==> src/rtl/xlr8_dm_copy.sv <==
// Data-memory copy/fill engine sharing one memory port with the CPU.
// The CPU always has priority; the engine stalls in place while the CPU owns the port.
module xlr8_dm_copy #(
  parameter int DM_ADDR_W = 16
) (
  input  logic                 cp2,
  input  logic                 rst,
  input  logic [DM_ADDR_W-1:0] cpu_ramadr,
  input  logic                 cpu_ramre,
  input  logic                 cpu_ramwe,
  input  logic [7:0]           cpu_dbusout,
  input  logic                 start,
  input  logic                 fill,
  input  logic [DM_ADDR_W-1:0] src_addr,
  input  logic [DM_ADDR_W-1:0] dst_addr,
  input  logic [15:0]          len,
  input  logic [7:0]           fill_val,
  input  logic                 abort,
  output logic                 busy,
  output logic                 done,
  output logic                 dm_ce,
  output logic                 dm_we,
  output logic [DM_ADDR_W-1:0] dm_address,
  output logic [7:0]           dm_din,
  input  logic [7:0]           dm_dout
);

  typedef enum logic [2:0] {IDLE, RD, CAP, WR, DONE} state_t;

  state_t               state_q, state_d;
  logic                 fill_q;
  logic [DM_ADDR_W-1:0] src_q, dst_q;
  logic [15:0]          len_q, idx_q;
  logic [7:0]           fill_val_q, hold_q;

  logic                 cpu_owns;
  logic                 last_byte;
  logic                 launch, capture, step;
  logic [DM_ADDR_W-1:0] idx_ext;

  assign cpu_owns  = cpu_ramre | cpu_ramwe;
  assign last_byte = (idx_q == len_q - 16'd1);
  assign idx_ext   = DM_ADDR_W'(idx_q);

  // Next-state logic; abort wins over any progress in the active states.
  always_comb begin
    state_d = state_q;
    launch  = 1'b0;
    capture = 1'b0;
    step    = 1'b0;
    case (state_q)
      IDLE: begin
        if (start) begin
          if (len != 16'd0) begin
            launch  = 1'b1;
            state_d = fill ? WR : RD;
          end else begin
            state_d = DONE;
          end
        end
      end
      RD: begin
        if (abort)          state_d = IDLE;
        else if (!cpu_owns) state_d = CAP;
      end
      CAP: begin
        if (abort) begin
          state_d = IDLE;
        end else begin
          capture = 1'b1;
          state_d = WR;
        end
      end
      WR: begin
        if (abort) begin
          state_d = IDLE;
        end else if (!cpu_owns) begin
          if (last_byte) begin
            state_d = DONE;
          end else begin
            step    = 1'b1;
            state_d = fill_q ? WR : RD;
          end
        end
      end
      DONE:    state_d = IDLE;
      default: state_d = IDLE;
    endcase
  end

  always_ff @(posedge cp2) begin
    if (rst) begin
      state_q    <= IDLE;
      idx_q      <= 16'd0;
      hold_q     <= 8'd0;
      fill_q     <= 1'b0;
      src_q      <= '0;
      dst_q      <= '0;
      len_q      <= 16'd0;
      fill_val_q <= 8'd0;
    end else begin
      state_q <= state_d;
      if (launch) begin
        fill_q     <= fill;
        src_q      <= src_addr;
        dst_q      <= dst_addr;
        len_q      <= len;
        fill_val_q <= fill_val;
        idx_q      <= 16'd0;
      end else if (step) begin
        idx_q <= idx_q + 16'd1;
      end
      // dm_dout still reflects the RD address here, even if the CPU grabs the port now.
      if (capture) hold_q <= dm_dout;
    end
  end

  // Port mux: engine access is dropped during reset and in an aborting cycle.
  always_comb begin
    dm_ce      = 1'b0;
    dm_we      = 1'b0;
    dm_address = '0;
    dm_din     = 8'd0;
    if (cpu_owns) begin
      dm_ce      = 1'b1;
      dm_we      = cpu_ramwe;
      dm_address = cpu_ramadr;
      dm_din     = cpu_dbusout;
    end else if (!rst && !abort) begin
      case (state_q)
        RD: begin
          dm_ce      = 1'b1;
          dm_address = src_q + idx_ext;
        end
        WR: begin
          dm_ce      = 1'b1;
          dm_we      = 1'b1;
          dm_address = dst_q + idx_ext;
          dm_din     = fill_q ? fill_val_q : hold_q;
        end
        default: ;
      endcase
    end
  end

  assign busy = (state_q == RD) || (state_q == CAP) || (state_q == WR);
  assign done = (state_q == DONE);

endmodule

==> config.mk <==
export PLATFORM = asap7
export DESIGN_NAME = xlr8_dm_copy
export DESIGN_NICKNAME = d
export VERILOG_FILES = /design/src/rtl/xlr8_dm_copy.sv
export SDC_FILE = /design/constraint.sdc
export NUM_CORES = 1
export LEC_CHECK = 0
export BUFFER_PORTS_ARGS = -buffer_cell BUFx2_ASAP7_75t_R
export CORE_AREA = 1 1 15.1 15.3
export CORNER = BC
export CTS_BUF_LIST = BUFx8_ASAP7_75t_R BUFx16f_ASAP7_75t_R
export DETAILED_ROUTE_END_ITERATION = 8
export DIE_AREA = 0 0 16.1 16.3
export PLACE_DENSITY = 0.67
export REMOVE_ABC_BUFFERS = 1
export SLEW_MARGIN = 15
export SYNTH_ARGS = -nofsm -noshare
export SYNTH_HDL_FRONTEND = slang
export SYNTH_SLANG_ARGS = --single-unit
==> constraint.sdc <==
# times in ps, capacitances in fF
create_clock -name cp2 -period 390 [get_ports cp2]
set_clock_uncertainty 15 [all_clocks]
set_input_delay 39 -clock cp2 [delete_from_list [all_inputs] [get_ports cp2]]
set_output_delay 39 -clock cp2 [all_outputs]
set_load 10 [all_outputs]
==> flow_summary.toml, run 1 <==
[die]
fp.dieH_microns = 16.30
core_area_sq_um = 197.1
dieArea_sq_um = 262.4
rows = 52
start_util_pct = 44.74
die_x_microns = 16.10
ioPinCount = 123

[setup_path]
critical-path-slowest-cell = "DFFHQNx1"
cp_common_cell = "BUFx3"
criticalPathCategory = "reg2out"
cp.arrival_ps = 332
rr_worst_depth = 8
critPathMaxStageDelay_ps = 40
path_max_fanout = 16
path_cells = "BUFx3, OR2x6, OR3x2, NAND3x1, AND3x1, AND4x1, AO211x2, AND5x1, OR4x1, BUFx3"
worstPathRequired_ps = 336
cp-start-kind = "register"
r2r_slack_ps = 85
critPathCaptureType = "output pin"

[sta]
hold_ws_ps = 1.842
tightest_slew_ps = 113.7
setup_tns_ps = 0
period_needed_ps = 385.5
slew-limit-headroom_pct = 64.47
grt_setup_unrepaired = "yes"
final_hold_viol_count = 0
slew_violations = 0
fmax_mhz = 2594
setup-violations-final = 0
period_share_pct = 98.85

[synth]
yosysTopAreaCell = "DFFHQNx1"
yosys.area.top_type_share_pct = 27.77
synth_warnings = 1
syn-instance-count = 713
ys.flop_type = "DFFHQNx1"
synthSimpleGateAreaFrac_pct = 29.87
synth_comb_area_leader = "simple AND/OR/NAND/NOR gates"
synthArstFlopShare_pct = 0
ys_top_cells_by_area = "DFFHQNx1 (28%), OA211x2 (11%), NAND2x1 (9.1%)"
synth_compound_area_share_pct = 26.90
synthTopCellsByCount = "NAND2x1 (92), OA211x2 (86), DFFHQNx1 (84)"
synth_area_sq_um = 88.19
ys_types = 42
synthAdderAreaFrac_pct = 1.273
syn_area_per_cell_sq_um = 0.1237
yosys.area_share.xor_xnor_pct = 6.927
synth_seq_area_share_pct = 27.77
synthMostInstantiatedCell = "NAND2x1"
ys_seq_elements = 84

[cells_and_area]
syn_to_final_growth_pct = 16.58
multi_input_area_sq_um = 57.47
nFillCells = 1080
nets = 938
drive_above_1_share_pct = 46.64
seq_area_sq_um = 24.49
diodes = 0

[global_route]
globalRouteOverflowTotal = 0
grt_usage_pct = 9.191
grt_max_degree = 69
grt_pass1_wl_mm = 3.175
grt_pass1_vias = 6680

[placed_design]
place_congestion = 0.6039
hpwl_mm = 1.567
io_buffers = 122

[drt]
num_vias = 7078
drc = 0
drtAntennaViolNets = 0
drt_iter0_markers = 184
wl_per_cell_microns = 2.111
wl_mm = 2.008
via_per_inst = 7.443
firstDrtPassIters = 4

[clock_tree]
cts_tree = "done"
clock-root-buffer = "BUFx8"
cts_buffer_depth = 2
htree_levels = 3
cts.sink_count = 84
cts_made_buffers = 9
path_clk_slew_ps = 15
clock_latency_ps = 42

[status]
status = "complete, no violations"

[pwr]
power_density_nw_per_um2 = 12410
p_leak_nw = 67.56
ir_drop_uv = 3395

[job]
cap_viol_max_count = 0

[hold_path]
holdPathStages = 2
hp-class = "in2reg"
worst paths after layout:
| check | from | end |
|---|---|---|
| max | state_q[1] | dm_address[13] |
| min | dst_addr[5] | dst_q[5] |
| max reg2reg | idx_ext[2] | idx_ext[6] |
| min reg2reg | idx_ext[14] | idx_ext[14] |
final cells by class:
type                    count  area share, %
flip-flops and latches     84          23.82
repair buffers            173          13.17
multi-input cells         531          55.90
clock inverters             6         0.4396
clock buffers              10          1.843
inverters                  43          1.872
well taps                 104          2.950
cells in the final DEF, fill, tap and decap left out, types with 2 or more instances in the layout:
| cell | Yosys | final |
|---|---|---|
| AND4x2 | 1 | 2 |
| AND5x2 | 2 | 2 |
| NAND2x2 | 0 | 2 |
| DFFHQNx1 | 84 | 84 |
| AOI211x1 | 5 | 5 |
| OR4x1 | 19 | 19 |
| XOR2x2 | 12 | 12 |
| AO32x1 | 6 | 6 |
| OR5x1 | 3 | 3 |
| AND5x1 | 9 | 9 |
| NOR2x1 | 19 | 19 |
| BUFx6f | 3 | 7 |
| AO221x1 | 5 | 5 |
| BUFx3 | 6 | 26 |
| BUFx2 | 45 | 139 |
| OA211x2 | 86 | 86 |
| NAND2x1 | 92 | 90 |
| MAJx2 | 7 | 7 |
| OR3x1 | 27 | 26 |
| OA21x2 | 15 | 15 |
| AOI21x1 | 8 | 8 |
| NOR3x1 | 5 | 5 |
| OAI21x1 | 17 | 17 |
| INVx3 | 0 | 2 |
| OR2x2 | 22 | 22 |
| AO21x1 | 52 | 51 |
| INVx1 | 42 | 44 |
| AO22x1 | 7 | 6 |
| BUFx8 | 0 | 9 |
| XNOR2x2 | 25 | 25 |
| NAND3x1 | 4 | 4 |
| AND3x1 | 33 | 33 |
| AO31x2 | 3 | 3 |
| AND2x2 | 22 | 22 |
| AND4x1 | 17 | 16 |
state kept, by name, indices dropped and copies added (netlist names):
name,flops
dst_q,16
idx_ext,16
len_q,16
src_q,16
fill_val_q,8
hold_q,8
state_q,3
fill_q,1
per-stage QoR:
stage	total power [mW]	cells	setup WS (ps)	cell area, sq um	utilization, %
after floorplan	0.9431	658	-98.35	83.69	-
after global placement	0.9954	897	30.59	96.87	49.14
after detailed placement	1.002	897	26.87	96.87	49.14
after CTS	1.266	931	0.9665	100.9	51.19
after global routing	1.314	951	-5.228	102.8	52.16
final	1.276	951	4.470	102.8	52.16
what timing repair did:
action,4_1_cts,5_1_grt
resized for setup,13,12
cloned,0,0
hold buffers,14,11
endpoints found under the setup margin,8,9
hold endpoints to repair,14,11
setup buffers,4,9
pin swaps,5,8
cell families (layout without fill, tap and decap cells):
group	Yosys count	count (layout)
AND/OR/NAND/NOR	277	277
buffers and inverters	98	232
XOR/XNOR	38	38
adder cells (fa/ha/maj)	8	8
AO/OA/AOI/OAI	208	208
flip-flops	84	84
where the power goes:
group / leakage, nW / internal [mW] / switching, mW
Sequential: 13.6 / 0.402 / 0.0504
Clock: 2.01 / 0.136 / 0.128
Combinational: 51.9 / 0.281 / 0.279
layer usage:
layer | global-route usage (%) | vias up | wire length, microns
M7 | 0 | - | 0
M6 | 0 | 0 | 0
M5 | 3.364 | 0 | 95
M4 | 2.194 | 89 | 138
M3 | 18.54 | 355 | 985
M2 | 20.61 | 3803 | 788
M1 | - | 2831 | -
critical path: cells and delay by family (launching register included):
| kind | cells | cell delay, ps |
|---|---|---|
| AO/OA/AOI/OAI | 1 | 28 |
| buffers and inverters | 2 | 43 |
| flip-flops | 1 | 40 |
| AND/OR/NAND/NOR | 7 | 174 |
(Power assumes the default switching activity.)
==> run 2: changes to the inputs <==
Settings changed: PLACE_DENSITY 0.67 to not set, PLACE_DENSITY_LB_ADDON set to 0.25.
==> run 2 against run 1 <==
The flow now finishes with violations (setup timing). Design area is 2.4% higher. Combinational power is 3% higher. Hold slack better by 0.065 ps. Non-clock buffer count is 25 higher. Fmax is 2.8% lower. Sequential power hardly changed. Worst setup slack worse by 11 ps. Largest power group unchanged. Via count is 2.7% higher. Clock power is 3% higher. Critical path depth is 3 higher. Critical endpoint is now dm_address[12]. Cell count is 2.7% higher. Global-route usage is 0.17 points higher.
==> flow_summary.toml, run 2 (synthesis results as in run 1) <==
[status]
status = "finished with violations"
violations = "setup timing"

[clock_tree]
cts_tree = "done"
htree_levels = 3
path_clk_slew_ps = 15
cts.sink_count = 84
cts_made_buffers = 9
cts_buffer_depth = 2
clock-root-buffer = "BUFx8"
clock_latency_ps = 42

[setup_path]
criticalPathCategory = "reg2out"
cp_num_buf_inv = 2
critical-path-slowest-cell = "DFFHQNx1"
r2r_end = "idx_ext[6]"
critPathMaxStageDelay_ps = 45
cp_num_cells = 13
cp-start-kind = "register"
path_delay_family = "compound AO/OA/AOI/OAI gates"
r2r_slack_ps = 85
cp.arrival_ps = 343
reg2reg_from = "len_q[1]"
critPathCaptureType = "output pin"
path_max_fanout = 4
crit_path_end = "dm_address[12]"
crit_start = "state_q[0]"
worstPathRequired_ps = 336
path_cells = "NOR2x2, AND3x1, AO21x1, OR2x2, FAx1, INVx1, OA33x2, OAI21x1, AO21x2, NAND2x2, OA211x2, AO221x1, BUFx6f"
rr_worst_depth = 8

[drt]
drc = 0
drtAntennaViolNets = 0
wl_m4_microns = 175
wl_m3_mm = 1.039
m2_length_microns = 811
via_per_inst = 7.441
drt_iter0_markers = 159
wl_mm = 2.088
dr.max_layer_used = "M5"
wl_per_cell_microns = 2.137
num_vias = 7270
firstDrtPassIters = 4

[global_route]
grt_pass1_wl_mm = 3.226
globalRouteOverflowTotal = 0
grt_pass1_vias = 6718
grt_max_degree = 69
grt_usage_pct = 9.358

[sta]
fin_ws_ps = -6.714
period_needed_ps = 396.7
slew_violations = 0
period_share_pct = 101.7
slew-limit-headroom_pct = 54.57
setup_tns_ps = -11.94
grt_setup_unrepaired = "yes"
tightest_slew_ps = 145.4
setup-violations-final = 2
final_hold_viol_count = 0
fmax_mhz = 2521

[die]
rows = 52
ioPinCount = 123
dieArea_sq_um = 262.4
die_x_microns = 16.10
start_util_pct = 44.74
fp.dieH_microns = 16.30
core_area_sq_um = 197.1

[cells_and_area]
diodes = 0
layout_common_cells = "BUFx2 (156), NAND2x1 (89), OA211x2 (86), DFFHQNx1 (83), AO21x1 (50)"
drive_above_1_share_pct = 49.03
nets = 964
layout_commonest_cell = "BUFx2"
syn_to_final_growth_pct = 19.36

[job]
cap_viol_max_count = 0

[hold_path]
hold_start = "len[1]"
hp-class = "in2reg"

[placed_design]
dp_slack_ps = 15.40
place_congestion = 0.5895
io_buffers = 122
hpwl_mm = 1.547

[pwr]
p_leak_nw = 69.62
ir_drop_uv = 3925
total_power_mw = 1.302
power_density_nw_per_um2 = 12370
==> run 2: changes by cell type in the layout (fill, tap and decap cells not counted), sizes merged <==
cell	previous run	this run
OR2	23	24
BUF	183	208
==> run 2: final cells by class <==
cell class	instances	area, sq um
Multi-Input combinational cell	532	57.71
Sequential cell	84	24.51
Fill cell	1039	91.85
Tap cell	104	3.033
Clock buffer	10	1.895
Timing Repair Buffer	198	15.66
Inverter	43	1.925
Clock inverter	6	0.5395
==> run 2: timing repair <==
action                                  in CTS  in global routing
hold buffers                                27                 18
pin swaps                                    5                 16
endpoints found under the setup margin      10                 10
setup buffers                                5                 15
cloned                                       0                  1
endpoints found under the hold margin       27                 18
gates resized for setup                     28                 11
==> run 2: routing by layer <==
| layer | track usage, % | vias to the layer above |
|---|---|---|
| M1 | - | 2883 |
| M2 | 20.60 | 3935 |
| M3 | 19.09 | 398 |
| M4 | 3.379 | 54 |
| M5 | 2.362 | 0 |
| M6 | 0 | 0 |
| M7 | 0 | - |
==> run 2: worst min-delay path by stage <==
stage / endpoint / slack, ps / depth (start not counted)
2_1_floorplan: state_q[2] / 19 / 1
4_1_cts: dst_q[11] / 0.07 / 2
3_3_place_gp: idx_ext[14] / 34 / 1
5_1_grt: dst_q[9] / 0.05 / 2
3_5_place_dp: idx_ext[14] / 34 / 1
6_report: len_q[1] / 2 / 2
==> run 2: power breakdown <==
part | internal (mW) | switching, mW
logic | 0.293 | 0.284
registers | 0.402 | 0.0519
clock network | 0.138 | 0.133
==> run 2: through the flow <==
step	hold WS, ps	util [%]	cell area (sq um)	instances
detailed placement	34.48	49.05	96.69	895
floorplan	19.26	-	83.69	658
finish	1.907	53.40	105.3	977
global placement	33.65	49.05	96.69	895
global route	0.04806	53.40	105.3	977
CTS	0.07389	51.86	102.2	943
==> run 3: changes to the inputs <==
Settings changed: ABC_AREA set to 1, BUFFER_PORTS_ARGS -buffer_cell BUFx2_ASAP7_75t_R to not set, CORE_AREA 1 1 15.1 15.3 to 1 1 15.8 16, DIE_AREA 0 0 16.1 16.3 to 0 0 16.8 17, DONT_BUFFER_PORTS set to 1.
==> run 3 against run 2 <==
The flow now finishes without violations. Fmax rose by 4.9%. Utilization fell by 2.0 points. Routed wire length fell by 2.0%. Hold slack improved by 0.32 ps. Synthesized cell count rose by 13%. Sequential share of layout area fell by 1.5 points. Sequential cell count did not move. Design area rose by 7.0%. Total power rose by 58%. Die area rose by 8.8%. Critical endpoint is now dm_address[11]. Largest power group unchanged.
==> flow_summary.toml, run 3 <==
[setup_path]
critPathCaptureType = "output pin"
worstPathRequired_ps = 336
r2r_end = "state_q[0]"
r2r_slack_ps = 61
path_max_fanout = 11
crit_start = "state_q[0]"
cp-start-kind = "register"
cp.arrival_ps = 324
crit_path_end = "dm_address[11]"
reg2reg_from = "len_q[4]"
criticalPathCategory = "reg2out"
rr_worst_depth = 12

[cells_and_area]
syn_to_final_growth_pct = 16.36
layout_common_cells = "BUFx2 (121), NAND2x1 (98), INVx1 (89), DFFHQNx1 (83), NOR2x1 (81)"
drive_above_1_share_pct = 38.99
layout_commonest_cell = "BUFx2"
stdcell_count = 1041
nets = 1023
diodes = 0

[clock_tree]
clock_latency_ps = 42
cts_buffer_depth = 2
cts_tree = "done"
cts_made_buffers = 9
path_clk_slew_ps = 15
htree_levels = 3
cts.sink_count = 84
clock-root-buffer = "BUFx8"

[global_route]
grt_max_degree = 97
grt_pass1_vias = 6862
grt_pass1_wl_mm = 3.234
grt_usage_pct = 8.789
globalRouteOverflowTotal = 0

[placed_design]
dp_cells = 900
dp_slack_ps = 20.79
io_buffers = 0
hpwl_mm = 1.590
place_congestion = 0.5773

[synth]
synth_warnings = 1
ys_top_cells_by_area = "DFFHQNx1 (25%), NAND2x1 (8.9%), NOR2x1 (7.5%)"
synth_area_sq_um = 96.77
synth_seq_area_share_pct = 25.31
yosysTopAreaCell = "DFFHQNx1"
syn_area_per_cell_sq_um = 0.1205
ys.flop_type = "DFFHQNx1"
ys_types = 35
ys_seq_elements = 84
synthArstFlopShare_pct = 0
synthTopCellsByCount = "NAND2x1 (98), INVx1 (91), DFFHQNx1 (84)"
synthMostInstantiatedCell = "NAND2x1"
yosys.area.top_type_share_pct = 25.31
syn-instance-count = 803

[sta]
final_hold_viol_count = 0
slew-limit-headroom_pct = 43.73
hold_ws_ps = 2.224
tightest_slew_ps = 180.1
setup_tns_ps = 0
slew_violations = 0
fin_ws_ps = 11.79
period_needed_ps = 378.2
setup-violations-final = 0
period_share_pct = 96.98
fmax_mhz = 2644
grt_setup_unrepaired = "no"

[die]
ioPinCount = 123
die_x_microns = 16.80
start_util_pct = 44.20
fp.dieH_microns = 17
rows = 55
core_area_sq_um = 218.9
dieArea_sq_um = 285.6

[drt]
drt_iter0_markers = 91
via_per_inst = 6.857
firstDrtPassIters = 4
drc = 0
num_vias = 7138
wl_per_cell_microns = 1.965
wl_mm = 2.046
drtAntennaViolNets = 0

[status]
status = "complete, no violations"

[pwr]
comb_power_share_pct = 57.4
p_leak_nw = 72.62
seqPwrFrac_pct = 28.2
pwr-share-clk_pct = 14.4
netSwitchingFraction_pct = 42.09
ir_drop_uv = 5121
intPower_mw = 1.188
power.net_switching_mw = 0.8631
power_density_nw_per_um2 = 18210

[job]
cap_viol_max_count = 0

[hold_path]
hp-class = "in2reg"
run 3: cell types whose count changed in the layout (fill, tap and decap cells not counted), moves of 23 or more:
cell     before  now
NOR2x1       18   81
OA21x2       15   64
INVx1        42   89
OA211x2      86   40
OAI21x1      17   60
BUFx2       156  121
AOI21x1       8   40
OR3x1        26    0
NAND3x1       4   28
XOR2x2       12   36
AO21x1       50   27
run 3: worst min-delay path by stage:
stage,from,endpoint,cells after the start
CTS,rst,state_q[1],3
global route,src_addr[5],src_q[5],2
finish,src_addr[4],src_q[4],2
detailed placement,rst,state_q[0],1
floorplan,rst,state_q[0],1
global placement,rst,state_q[0],1
run 3: critical path, cell delays in order, from the launching register on:
cell      delay, ps
DFFHQNx2         47
NOR2x2           13
NAND2x2          12
BUFx3            24
AND2x2           21
NOR3x1           16
NOR2x1           23
NAND2x1          22
NOR2x1           18
NAND2x1          12
NAND2x1          13
AOI21x1          13
AND2x2           17
OAI21x1           8
BUFx6f           19
run 3: kinds of logic (layout without fill, tap and decap cells):
family          Yosys count  in the layout  share of synthesized area (%)
simple gates            279            279                          28.91
flops                    84             84                          25.31
compound gates          257            257                          29.92
xor+xnor                 41             41                          6.825
buf+inv                 141            269                          8.814
fa+ha+maj                 1              1                         0.2109
run 3: layer usage:
metal | share of wire, % | routed length, microns | up-vias | global-route usage (%)
M1 | - | - | 2921 | -
M2 | 38 | 787 | 3814 | 18.92
M3 | 51 | 1044 | 302 | 18.70
M4 | 5.8 | 119 | 101 | 1.966
M5 | 4.6 | 95 | 0 | 2.970
M6 | 0 | 0 | 0 | 0
M7 | 0 | 0 | - | 0
run 3: power groups by stage:
stage | Sequential [mW] | Combinational [mW] | Clock (mW)
floorplan | 0.584 | 1.02 | 0
global placement | 0.593 | 1.08 | 0
detailed placement | 0.593 | 1.09 | 0
CTS | 0.582 | 1.17 | 0.297
global route | 0.585 | 1.23 | 0.307
finish | 0.579 | 1.18 | 0.295
run 3: area by class of cell:
type | count | area (sq um)
fill | 1113 | 106.3
multi-input combinational | 578 | 63.86
sequential | 84 | 24.51
timing repair buffer | 161 | 14.01
inverter | 93 | 4.155
tap | 110 | 3.208
clock buffer | 11 | 2.216
clock inverter | 4 | 0.6415
run 3: repair_timing:
action	CTS	global route
endpoints found under the setup margin	12	8
setup buffers	4	1
pin swaps	5	1
resized for setup	3	1
hold buffers	105	16
endpoints found under the hold margin	68	16
run 3: metrics by stage:
stage | utilization (%) | instance area (sq um) | total power [mW]
2_1_floorplan | - | 92.36 | 1.608
3_3_place_gp | 45.78 | 100.2 | 1.669
3_5_place_dp | 45.78 | 100.2 | 1.681
4_1_cts | 50.86 | 111.3 | 2.046
5_1_grt | 51.44 | 112.6 | 2.121
6_report | 51.44 | 112.6 | 2.051
